--- src/rtl/clk_step_gen.sv ---
// Multi-channel clock divider with run / halt / single-step control,
// glitch-free divider reprogramming and a heartbeat output.
module clk_step_gen #(
    parameter  int unsigned NCH     = 2,
    parameter  int unsigned CW      = 32,
    parameter  int unsigned DEF_DIV = 1,
    parameter  int unsigned LED_DIV = 1,
    localparam int unsigned CHW     = (NCH > 1) ? $clog2(NCH) : 1
) (
    input  logic           clk_in,
    input  logic           reset,
    input  logic [1:0]     mode,
    input  logic           step_req,
    input  logic [7:0]     step_cnt,
    input  logic           cfg_valid,
    output logic           cfg_ready,
    input  logic [CHW-1:0] cfg_ch,
    input  logic [CW-1:0]  cfg_div,
    output logic [NCH-1:0] clk_out,
    output logic [NCH-1:0] tick,
    output logic           busy,
    output logic           led
);

    localparam int unsigned LED_N = (LED_DIV == 0) ? 1 : LED_DIV;
    localparam int unsigned LEDW  = (LED_N > 1) ? $clog2(LED_N) : 1;

    localparam logic [1:0] MODE_RUN  = 2'b00;
    localparam logic [1:0] MODE_STEP = 2'b10;

    typedef enum logic [1:0] {
        ST_RUN,
        ST_DRAIN,
        ST_HALTED,
        ST_STEP
    } state_t;

    state_t          r_state;
    state_t          w_state_nxt;
    logic [CW-1:0]   r_cnt  [NCH];
    logic [CW-1:0]   r_div  [NCH];
    logic [CW-1:0]   r_pdiv [NCH];
    logic [NCH-1:0]  r_pend;
    logic [NCH-1:0]  r_clk;
    logic [NCH-1:0]  r_tick;
    logic [7:0]      r_rem;
    logic            r_busy;
    logic            r_led;
    logic [LEDW-1:0] r_led_cnt;

    logic            w_en;
    logic [CW-1:0]   w_eff [NCH];
    logic [NCH-1:0]  w_wrap;
    logic            w_fall0;
    logic            w_rise0;
    logic            w_cfg_ready;
    logic            w_cfg_acc;
    logic            w_rem_load;
    logic            w_rem_dec;

    assign w_en    = (r_state != ST_HALTED);
    assign w_fall0 = w_wrap[0] & r_clk[0];
    assign w_rise0 = w_wrap[0] & ~r_clk[0];

    // Per-channel wrap detect; a programmed ratio of 0 behaves as 1
    always_comb begin
        for (int i = 0; i < NCH; i++) begin
            w_eff[i]  = (r_div[i] == '0) ? CW'(1) : r_div[i];
            w_wrap[i] = w_en && (r_cnt[i] == (w_eff[i] - CW'(1)));
        end
    end

    // Out-of-range channels never match, so they stay ready and are dropped
    always_comb begin
        w_cfg_ready = 1'b1;
        for (int i = 0; i < NCH; i++) begin
            if (cfg_ch == CHW'(i)) begin
                w_cfg_ready = ~r_pend[i];
            end
        end
    end

    assign w_cfg_acc = cfg_valid & w_cfg_ready;

    always_ff @(posedge clk_in or posedge reset) begin
        if (reset) begin
            r_state <= ST_RUN;
        end else begin
            r_state <= w_state_nxt;
        end
    end

    // Stopping only ever completes with clk_out[0] low; a rise in the
    // request cycle is drained like an already-high clock.
    always_comb begin
        w_state_nxt = r_state;
        w_rem_load  = 1'b0;
        w_rem_dec   = 1'b0;
        case (r_state)
            ST_RUN: begin
                if (mode != MODE_RUN) begin
                    w_state_nxt = (r_clk[0] || w_rise0) ? ST_DRAIN : ST_HALTED;
                end
            end
            ST_DRAIN: begin
                if (mode == MODE_RUN) begin
                    w_state_nxt = ST_RUN;
                end else if (w_fall0) begin
                    w_state_nxt = ST_HALTED;
                end
            end
            ST_HALTED: begin
                if (mode == MODE_RUN) begin
                    w_state_nxt = ST_RUN;
                end else if (step_req && (mode == MODE_STEP)) begin
                    w_state_nxt = ST_STEP;
                    w_rem_load  = 1'b1;
                end
            end
            default: begin
                if (mode == MODE_RUN) begin
                    w_state_nxt = ST_RUN;
                end else if (w_fall0) begin
                    w_rem_dec = 1'b1;
                    if (r_rem <= 8'd1) begin
                        w_state_nxt = ST_HALTED;
                    end
                end
            end
        endcase
    end

    always_ff @(posedge clk_in or posedge reset) begin
        if (reset) begin
            r_rem  <= 8'd0;
            r_busy <= 1'b0;
        end else begin
            r_busy <= (w_state_nxt == ST_STEP);
            if (w_rem_load) begin
                r_rem <= (step_cnt == 8'd0) ? 8'd1 : step_cnt;
            end else if (w_rem_dec) begin
                r_rem <= r_rem - 8'd1;
            end
        end
    end

    // New ratios take effect only at a wrap, so no phase is ever shortened
    always_ff @(posedge clk_in or posedge reset) begin
        if (reset) begin
            for (int i = 0; i < NCH; i++) begin
                r_cnt[i]  <= '0;
                r_div[i]  <= CW'(DEF_DIV);
                r_pdiv[i] <= '0;
            end
            r_pend <= '0;
            r_clk  <= '0;
            r_tick <= '0;
        end else begin
            for (int i = 0; i < NCH; i++) begin
                r_tick[i] <= w_wrap[i] & ~r_clk[i];
                if (w_wrap[i]) begin
                    r_cnt[i] <= '0;
                    r_clk[i] <= ~r_clk[i];
                    if (r_pend[i]) begin
                        r_div[i]  <= r_pdiv[i];
                        r_pend[i] <= 1'b0;
                    end
                end else if (w_en) begin
                    r_cnt[i] <= r_cnt[i] + CW'(1);
                end
                if (w_cfg_acc && (cfg_ch == CHW'(i))) begin
                    r_pend[i] <= 1'b1;
                    r_pdiv[i] <= cfg_div;
                end
            end
        end
    end

    always_ff @(posedge clk_in or posedge reset) begin
        if (reset) begin
            r_led     <= 1'b0;
            r_led_cnt <= '0;
        end else if (w_rise0) begin
            if (r_led_cnt == LEDW'(LED_N - 1)) begin
                r_led_cnt <= '0;
                r_led     <= ~r_led;
            end else begin
                r_led_cnt <= r_led_cnt + LEDW'(1);
            end
        end
    end

    assign cfg_ready = w_cfg_ready;
    assign clk_out   = r_clk;
    assign tick      = r_tick;
    assign busy      = r_busy;
    assign led       = r_led;

endmodule
--- config.mk ---
export PLATFORM = asap7
export DESIGN_NAME = clk_step_gen
export DESIGN_NICKNAME = d
export VERILOG_FILES = /design/src/rtl/clk_step_gen.sv
export SDC_FILE = /design/constraint.sdc
export NUM_CORES = 1
export LEC_CHECK = 0
export ABC_AREA = 1
export BUFFER_PORTS_ARGS = -buffer_cell BUFx2_ASAP7_75t_R
export CAP_MARGIN = 15
export CELL_PAD_IN_SITES_DETAIL_PLACEMENT = 1
export CELL_PAD_IN_SITES_GLOBAL_PLACEMENT = 1
export CORE_ASPECT_RATIO = 0.75
export CORE_MARGIN = 1
export CORE_UTILIZATION = 50
export CORNER = BC
export CTS_CLUSTER_DIAMETER = 10
export DETAILED_ROUTE_END_ITERATION = 8
export GPL_ROUTABILITY_DRIVEN = 0
export PLACE_DENSITY = 0.86
export SYNTH_ARGS = -nofsm -noshare
export SYNTH_HDL_FRONTEND = slang
export SYNTH_SLANG_ARGS = --single-unit
--- constraint.sdc ---
# times in ps, capacitances in fF
create_clock -name clk_in -period 730 [get_ports clk_in]
set_input_delay 146 -clock clk_in [delete_from_list [all_inputs] [get_ports clk_in]]
set_output_delay 146 -clock clk_in [all_outputs]
set_load 0.5 [all_outputs]
======== Word level (Yosys, flattened, before mapping) ========
Cells that the tools add are included.
storage, ports and cells
  flip-flop bits (word level) ............. 211
  input bits .............................. 47
operators by class
  add/sub/neg operators ................... 6
  $lt $le $gt $ge ......................... 1
  equality and inequality tests ........... 7
  muxes and demuxes ....................... 31
  bitwise gates (word level) .............. 11
  reduce and logical (&&, ||, !) cells .... 21
operators with widths
  operator               count
  $mux 32                6
  $add 32x1->32 const B  2
  $eq 32x32->1           2
  $logic_not 32->1       2
  $sub 32x1->32 const B  2
  $mux 8                 3
  $mux 2                 9
  $mux 1                 12
  $reduce_bool 2->1      6
  $le 8x1->1 const B     1
  $logic_not 8->1        1
  $sub 8x1->8 const B    1
  $not 1->1              7
  $eq 2x2->1 const B     3
  $pmux 2 s3             1
  $reduce_and 2->1       3
  $logic_and 1x1->1      5
  $and 1x1->1            4
  $logic_not 2->1        2
  $reduce_or 3->1        1
  $eq 2x1->1 const B     1
  $ne 2x2->1 const B     1
  $add 1x1->1 const B    1
  $logic_or 1x1->1       1

======== Longest topological paths before layout ========
Gate-level depths: netlist (run 1).
  word-level depth ........................ 11
  mapped depth ............................ 21

======== Worst setup path before layout (run 1) ========
No wires, ideal clock.
  path type ............................... reg2reg
  start point ............................. register r_div[39] (netlist bit)
  end point ............................... register r_div[46] (netlist bit)
  arrival ................................. 372.9 ps
  data required time ...................... 715.4 ps
  slack ................................... 342.5 ps
  stages on the path, launching flop included .. 19
  buffers on the path ..................... 2
  clock period less this slack ............ 387.5 ps
  path through ............................ DFFASRHQNx1 > NAND2x2 > NOR2x2 > NAND2x1 > NOR2x1 > AOI21x1 > BUFx6f > NAND3x1 > NAND2x1 > NOR2x1 > OAI21x1 > NOR3x1 > NAND2x1 > NOR2x1 > NAND2x2 > NOR2x2 > BUFx12f > NOR2x1 > AO21x2
between the ends
  longest elaborated chain between the ends .. 6
ends and longest elaborated chain
  what                               RTL line  text
  from (decl)                        41        logic [CW-1:0] r_div [NCH];
  from (signal, indexed assignment)  152       r_div[i] <= CW'(DEF_DIV);
  from (signal, indexed assignment)  165       r_div[i] <= r_pdiv[i];
  $logic_not 32->1                   68        w_eff[i] = (r_div[i] == '0) ? CW'(1) : r_div[i];
  $mux 32 (*)                        68
  $sub 32x1->32 (*)                  69        w_wrap[i] = w_en && (r_cnt[i] == (w_eff[i] - CW'(1)));
  $eq 32x32->1 (*)                   69
  $logic_and 1x1->1 (*)              69
  $reduce_and 2->1 (no line) (*)     n/a
Every way passes the cells marked *; elsewhere a longest branch is shown, timed or not.
A chain may end at the register's enable or synchronous reset.

======== Worst setup path in the final report (run 1) ========
  start point ............................. register r_div[53] (netlist bit)
  end point ............................... register r_div[58] (netlist bit)
Same word-level chain as after synthesis.

==> results of run 1 <==
-- report_power, final --
group / internal (mW) / leakage (nW) / switching, mW
logic: 0.345 / 90.9 / 0.411
registers: 0.442 / 22.2 / 0.0715
clock network: 0.198 / 5.50 / 0.172
-- Yosys cell counts (6+ instances only) --
library cell / count
XOR2x2: 95
OA211x2: 6
BUFx2: 36
BUFx3: 6
OAI21x1: 22
OA21x2: 21
AO21x1: 108
OR2x2: 7
NOR2x1: 259
OR4x1: 6
NAND2x2: 6
DFFASRHQNx1: 210
AND2x2: 31
AO21x2: 30
XNOR2x2: 30
NOR3x1: 19
AND5x1: 9
NAND2x1: 169
AND3x1: 110
NAND3x1: 27
INVx1: 255
AND4x1: 13
AOI21x1: 68
-- metrics by stage --
stage / instance area, um2 / total power, mW / std cells
final: 226.1 / 1.640 / 1952
after global routing: 226.1 / 1.696 / 1952
after CTS: 226.1 / 1.644 / 1952
after detailed placement: 219.9 / 1.273 / 1927
after global placement: 219.9 / 1.258 / 1927
after floorplan: 216.2 / 1.186 / 1789
-- layout make-up --
class | instances | area (um2)
Fill cell | 2893 | 178.9
Multi-Input combinational cell | 1062 | 111.4
Sequential cell | 210 | 79.61
Inverter | 256 | 11.24
Tie cell | 210 | 9.185
Clock buffer | 19 | 5.030
Timing Repair Buffer | 61 | 4.680
Tap cell | 128 | 3.732
Clock inverter | 6 | 1.225
-- sequential cells by signal, indices dropped and copies added, names as in the netlist --
register,flops
r_cnt,64
r_div,64
r_pdiv,64
r_rem,8
clk_out,2
r_pend,2
r_state,2
tick,2
busy,1
led,1
-- critical path: stages, from the launching register on --
cell,delay [ps]
DFFASRHQNx1,67
NAND2x2,25
NOR2x1,13
NAND2x1,18
NOR2x1,17
AOI21x1,56
XOR2x2,45
XOR2x2,22
NAND2x1,10
NOR2x1,9
NAND2x1,11
NOR2x1,12
NAND2x2,15
INVx2,11
NAND2x2,43
NOR2x2,69
BUFx6f,42
NOR2x1,13
AO21x2,15
-- path summary, 6_finish.rpt --
kind / start / slack, ps / cells past startpoint / endpoint
setup / recovery: r_div[53] / 159 / 18 / r_div[58]
hold / removal: r_cnt[0] / 46 / 1 / r_cnt[0]
setup reg to reg: r_div[53] / 159 / 18 / r_div[58]
hold reg to reg: r_cnt[0] / 46 / 1 / r_cnt[0]
max in group asynchronous: reset / 481 / 3 / r_div[32]
min in group asynchronous: reset / 105 / 2 / r_pdiv[36]
-- cells by family (layout without fill, tap and decap cells) --
logic type,after synthesis,after routing,share of synthesized area
simple gates,670,670,0.3070
flops,210,210,0.3845
compound gates,264,264,0.1317
other cells,1,210,0.0002113
buf+inv,307,342,0.07725
xor+xnor,128,128,0.09937
-- metal layers --
| metal | vias up | track usage | wire length, um |
|---|---|---|---|
| M1 | 5209 | - | - |
| M2 | 8130 | 0.2836 | 1853 |
| M3 | 719 | 0.2086 | 2097 |
| M4 | 64 | 0.02036 | 424 |
| M5 | 0 | 0.01384 | 85 |
| M6 | 0 | 0 | 0 |
| M7 | - | 0 | 0 |
==> flow_metrics.py, run 1 <==
metrics = {
    "die": {
        "die_w_um": 25.50,
        "io_pins": 54,
        "chipHeight_um": 19.62,
        "core_region_area_um2": 405.0,
        "core.rowCount": 64,
        "start_util": 0.5112,
        "die-area_um2": 500.3,
    },
    "cells_and_area": {
        "num-nets-final": 1863,
        "area_delta_synth_final_pct": 9.211,
        "layout_commonest_cell": "NOR2x1",
        "layout_common_cells": "NOR2x1 (259), INVx1 (254), DFFASRHQNx1 (210), TIEHIx1 (210), NAND2x1 (169)",
        "drive_gt1_frac": 0.1771,
        "fin_util": 0.5583,
        "antenna_cells": 0,
    },
    "sta": {
        "hold_violations": 0,
        "rsz0062_at_grt": "no",
        "fin_ws_ps": 159.2,
        "min_period_over_period": 0.7819,
        "slew_headroom": 0.2895,
        "slew_viol_final": 0,
        "max_freq_mhz": 1752,
        "timing.hold.ws_ps": 45.58,
        "min_period_ps": 570.8,
        "fin_skew_ps": 6.497,
        "setup_viol": 0,
        "setup_tns_ps": 0,
        "tightest_slew_ps": 227.4,
    },
    "clock_network": {
        "clock_path_buffers": 3,
        "cts_buffers": 15,
        "ctsResizeCount": 0,
        "cts_hold_buf": 0,
        "clk_latency_ps": 64,
        "clkTransAtPathRegs_ps": 12,
        "tritoncts": "built",
        "cts_setup_buffers": 0,
        "htreeDepth": 1,
        "cts-root-buf": "BUFx8",
        "cts_sinks": 210,
    },
    "yosys": {
        "synth_area_leaders": "DFFASRHQNx1 (38%), NOR2x1 (11%), XOR2x2 (7.4%), NAND2x1 (7.1%), INVx1 (5.4%)",
        "synthCells": 1580,
        "ys_ff_latch": 210,
        "synth_area_per_cell_um2": 0.1310,
        "yosysTopAreaCell": "DFFASRHQNx1",
        "ys_seq_area_frac": 0.3845,
        "synthFlopType": "DFFASRHQNx1",
        "synth_cell_types": 40,
        "synth_area_um2": 207.0,
        "synth.top_cell.area_share": 0.3845,
        "synthArstFlopShare": 1.000,
        "yosysWarnings": 1,
    },
    "critical_path": {
        "critPathRequiredTime_ps": 778,
        "critPathMaxFanout": 36,
        "end_kind": "register",
        "crit_arrival_ps": 618,
        "crit_path_start_kind": "register",
        "path_class": "register to register",
    },
    "power": {
        "leakage_nw": 118.7,
        "ir_drop_mv": 2.473,
        "powerDensity_mw_per_mm2": 7255,
    },
    "global_route": {
        "grt_max_degree": 66,
        "grt_pass1_vias": 13180,
        "grt_pass1_wl_um": 6957,
        "grt_use_total": 0.1076,
        "grt-ovfl-total": 0,
    },
    "routing": {
        "wire_per_inst_um": 2.285,
        "first_pass_iters": 4,
        "dr.first_iter.drc_count": 295,
        "vias": 14120,
        "drcViolationCount": 0,
        "vias_per_cell": 7.235,
        "antenna_left": 0,
        "wl_um": 4460,
    },
    "status": {
        "status": "finished, final reports clean",
    },
    "job": {
        "drv_cap": 0,
    },
    "placement": {
        "dp.final_hpwl_um": 3474,
        "dp_slack_ps": 189.6,
        "portBuffers": 53,
    },
    "worst_hold_path": {
        "min_path_type": "register to register",
    },
}
No activity file was read; power rests on OpenSTA's default activity.
==> run 2: changes to the inputs <==
==> config.mk (replaced) <==
export PLATFORM = asap7
export DESIGN_NAME = clk_step_gen
export DESIGN_NICKNAME = d
export VERILOG_FILES = /design/src/rtl/clk_step_gen.sv
export SDC_FILE = /design/constraint.sdc
export NUM_CORES = 1
export LEC_CHECK = 0
export ABC_AREA = 0
export BUFFER_PORTS_ARGS = -buffer_cell BUFx2_ASAP7_75t_R
export CAP_MARGIN = 15
export CELL_PAD_IN_SITES_DETAIL_PLACEMENT = 1
export CELL_PAD_IN_SITES_GLOBAL_PLACEMENT = 1
export CORE_ASPECT_RATIO = 0.75
export CORE_MARGIN = 1
export CORE_UTILIZATION = 46
export CORNER = BC
export CTS_CLUSTER_DIAMETER = 10
export DETAILED_ROUTE_END_ITERATION = 8
export GPL_ROUTABILITY_DRIVEN = 0
export PLACE_DENSITY = 0.82
export SYNTH_ARGS = -nofsm -noshare
export SYNTH_HDL_FRONTEND = slang
export SYNTH_SLANG_ARGS = --single-unit
==> constraint.sdc (replaced) <==
# times in ps, capacitances in fF
create_clock -name clk_in -period 500 [get_ports clk_in]
set_input_delay 100 -clock clk_in [delete_from_list [all_inputs] [get_ports clk_in]]
set_output_delay 100 -clock clk_in [all_outputs]
set_load 0.5 [all_outputs]
==> flow_metrics.py, run 2 <==
metrics = {
    "sta": {
        "rsz0062_at_grt": "no",
        "setup_tns_ps": 0,
        "slew_headroom": 0.2233,
        "timing.hold.ws_ps": 36.73,
        "hold_violations": 0,
        "fin_skew_ps": 8.334,
        "slew_viol_final": 0,
        "max_freq_mhz": 2217,
        "setup_viol": 0,
        "tightest_slew_ps": 248.5,
        "min_period_over_period": 0.9023,
        "min_period_ps": 451.1,
    },
    "yosys": {
        "yosysWarnings": 1,
        "synthCells": 1248,
        "ys_seq_area_frac": 0.4327,
        "synth_area_leaders": "DFFASRHQNx1 (43%), NAND2x1 (6.9%), OA21x2 (6.4%), XNOR2x2 (5.7%), AND2x2 (4.2%)",
        "yosysTopAreaCell": "DFFASRHQNx1",
        "synth_common_cells": "DFFASRHQNx1 (210), NAND2x1 (146), OA21x2 (115), INVx1 (96), AND2x2 (89)",
        "synth.top_cell.area_share": 0.4327,
        "synth_area_per_cell_um2": 0.1474,
        "ys_ff_latch": 210,
        "synth_area_um2": 184.0,
        "yosysMostFrequentCell": "DFFASRHQNx1",
        "synthArstFlopShare": 1.000,
        "synth_cell_types": 37,
        "synthFlopType": "DFFASRHQNx1",
    },
    "die": {
        "core.rowCount": 63,
        "io_pins": 54,
        "die-area_um2": 484.8,
        "start_util": 0.4691,
        "chipHeight_um": 19.32,
        "core_region_area_um2": 392.2,
        "die_w_um": 25.09,
    },
    "worst_hold_path": {
        "min_path_type": "register to register",
        "holdPathStages": 1,
        "hold_path_end": "r_div[44]",
        "hp-start": "r_pdiv[44]",
    },
    "power": {
        "p_seq_frac": 0.452,
        "powerDensity_mw_per_mm2": 9575,
        "internal_power_mw": 1.305,
        "swShare": 0.3333,
        "combPwrFrac": 0.280,
        "p_total_mw": 1.957,
        "power.net_switching_mw": 0.6522,
        "leakage_nw": 108.3,
        "ir_drop_mv": 3.529,
        "power.share.clock": 0.267,
    },
    "clock_network": {
        "cts_buffers": 14,
        "clock_path_buffers": 3,
        "cts_setup_buffers": 0,
        "clkTransAtPathRegs_ps": 18,
        "tritoncts": "built",
        "cts_sinks": 210,
        "ctsResizeCount": 0,
        "cts_hold_buf": 0,
        "cts-root-buf": "BUFx8",
        "htreeDepth": 1,
        "clk_latency_ps": 66,
    },
    "job": {
        "drv_cap": 0,
    },
    "cells_and_area": {
        "seq_area_um2": 79.61,
        "top_regs": "r_cnt x64, r_div x64, r_pdiv x64",
        "area_delta_synth_final_pct": 11.10,
        "layout_common_cells": "DFFASRHQNx1 (210), TIEHIx1 (210), NAND2x1 (145), OA21x2 (115), INVx1 (95)",
        "num-nets-final": 1537,
        "fillers": 2563,
        "multi_input_area_um2": 95.83,
        "drive_gt1_frac": 0.2991,
        "fin_util": 0.5211,
        "antenna_cells": 0,
    },
    "routing": {
        "vias": 12680,
        "wl_um": 4085,
        "first_pass_iters": 3,
        "wire_per_inst_um": 2.515,
        "antenna_left": 0,
        "dr.first_iter.drc_count": 397,
        "vias_per_cell": 7.807,
        "drcViolationCount": 0,
    },
    "critical_path": {
        "critPathRequiredTime_ps": 556,
        "crit_path_start_kind": "register",
        "cp_top_family": "simple AND/OR/NAND/NOR gates",
        "crit_arrival_ps": 507,
        "crit_chain": "AND3x1 > AND4x1 > NAND3x1 > AND2x2 > AO221x1 > OR4x1 > OR5x1 > NOR2x1 > BUFx6f > BUFx3 > AOI21x1",
        "path_class": "register to register",
        "reg2reg_depth": 11,
        "critPathMaxFanout": 19,
        "r2r-end": "r_div[63]",
        "worst-path-buf-inv": 2,
        "end_kind": "register",
        "slowest_stage": "DFFASRHQNx1",
        "cp_slowest_stage_delay_ps": 63,
        "rrSetupSlack_ps": 49,
        "r2r_start": "r_div[37]",
    },
    "placement": {
        "dp.final_hpwl_um": 3066,
        "portBuffers": 53,
    },
    "global_route": {
        "grt_max_degree": 66,
        "grt-ovfl-total": 0,
        "grt_pass1_vias": 11640,
        "grt_pass1_wl_um": 6370,
        "grt_use_total": 0.1010,
    },
    "status": {
        "status": "finished, final reports clean",
    },
}
## run 2: worst max path at each step
stage | start | to | cells after the start
finish | r_div[37] | r_div[63] | 11
global placement | r_div[9] | r_div[7] | 11
CTS | r_div[37] | r_div[49] | 11
detailed placement | r_div[37] | r_div[63] | 11
floorplan | r_cnt[9] | r_cnt[31] | 10
global route | r_div[59] | r_div[63] | 11
## run 2: final cells by class
cell class | count | area share
tap | 126 | 0.01798
multi-input combinational | 881 | 0.4689
inverter | 96 | 0.02076
sequential | 210 | 0.3895
clock inverter | 7 | 0.005635
clock buffer | 17 | 0.02261
tie | 210 | 0.04494
timing repair buffer | 77 | 0.02975
## run 2: cells by family after synthesis
logic type	after synthesis	synth area share
compound gates	270	0.1674
xor+xnor	108	0.09423
buf+inv	156	0.04723
flops	210	0.4327
other cells	1	0.0002378
simple gates	503	0.2582
## run 2: per-stage QoR
step / area (um2) / std cells / setup slack (ps)
after floorplan: 193.1 / 1457 / 102.7
after global placement: 198.6 / 1600 / 68.56
after detailed placement: 198.6 / 1600 / 64.13
after CTS: 204.4 / 1624 / 60.96
after global routing: 204.4 / 1624 / 42.18
final: 204.4 / 1624 / 48.87
## run 2: worst register-to-register path: cells and delay by family, from the launching register on
| kind | cells | stage delay (ps) |
|---|---|---|
| flip-flops | 1 | 63 |
| AO/OA/AOI/OAI | 2 | 34 |
| AND/OR/NAND/NOR | 7 | 285 |
| buffers and inverters | 2 | 62 |
## run 2: per-layer routing
metal / routed length [um] / up-vias / global-route usage
M1: - / 4576 / -
M2: 1689 / 7314 / 0.2638
M4: 428 / 52 / 0.02575
M3: 1898 / 732 / 0.1919
M6: 0 / 2 / 0
M7: 1 / - / 0
M5: 67 / 2 / 0.01291
## run 2: power by group through the flow
| stage | clock network (mW) | registers (mW) | logic (mW) |
|---|---|---|---|
| finish | 0.523 | 0.885 | 0.548 |
| global route | 0.546 | 0.894 | 0.573 |
| CTS | 0.526 | 0.885 | 0.547 |
| detailed placement | 0 | 0.895 | 0.545 |
| global placement | 0 | 0.893 | 0.535 |
| floorplan | 0 | 0.861 | 0.502 |
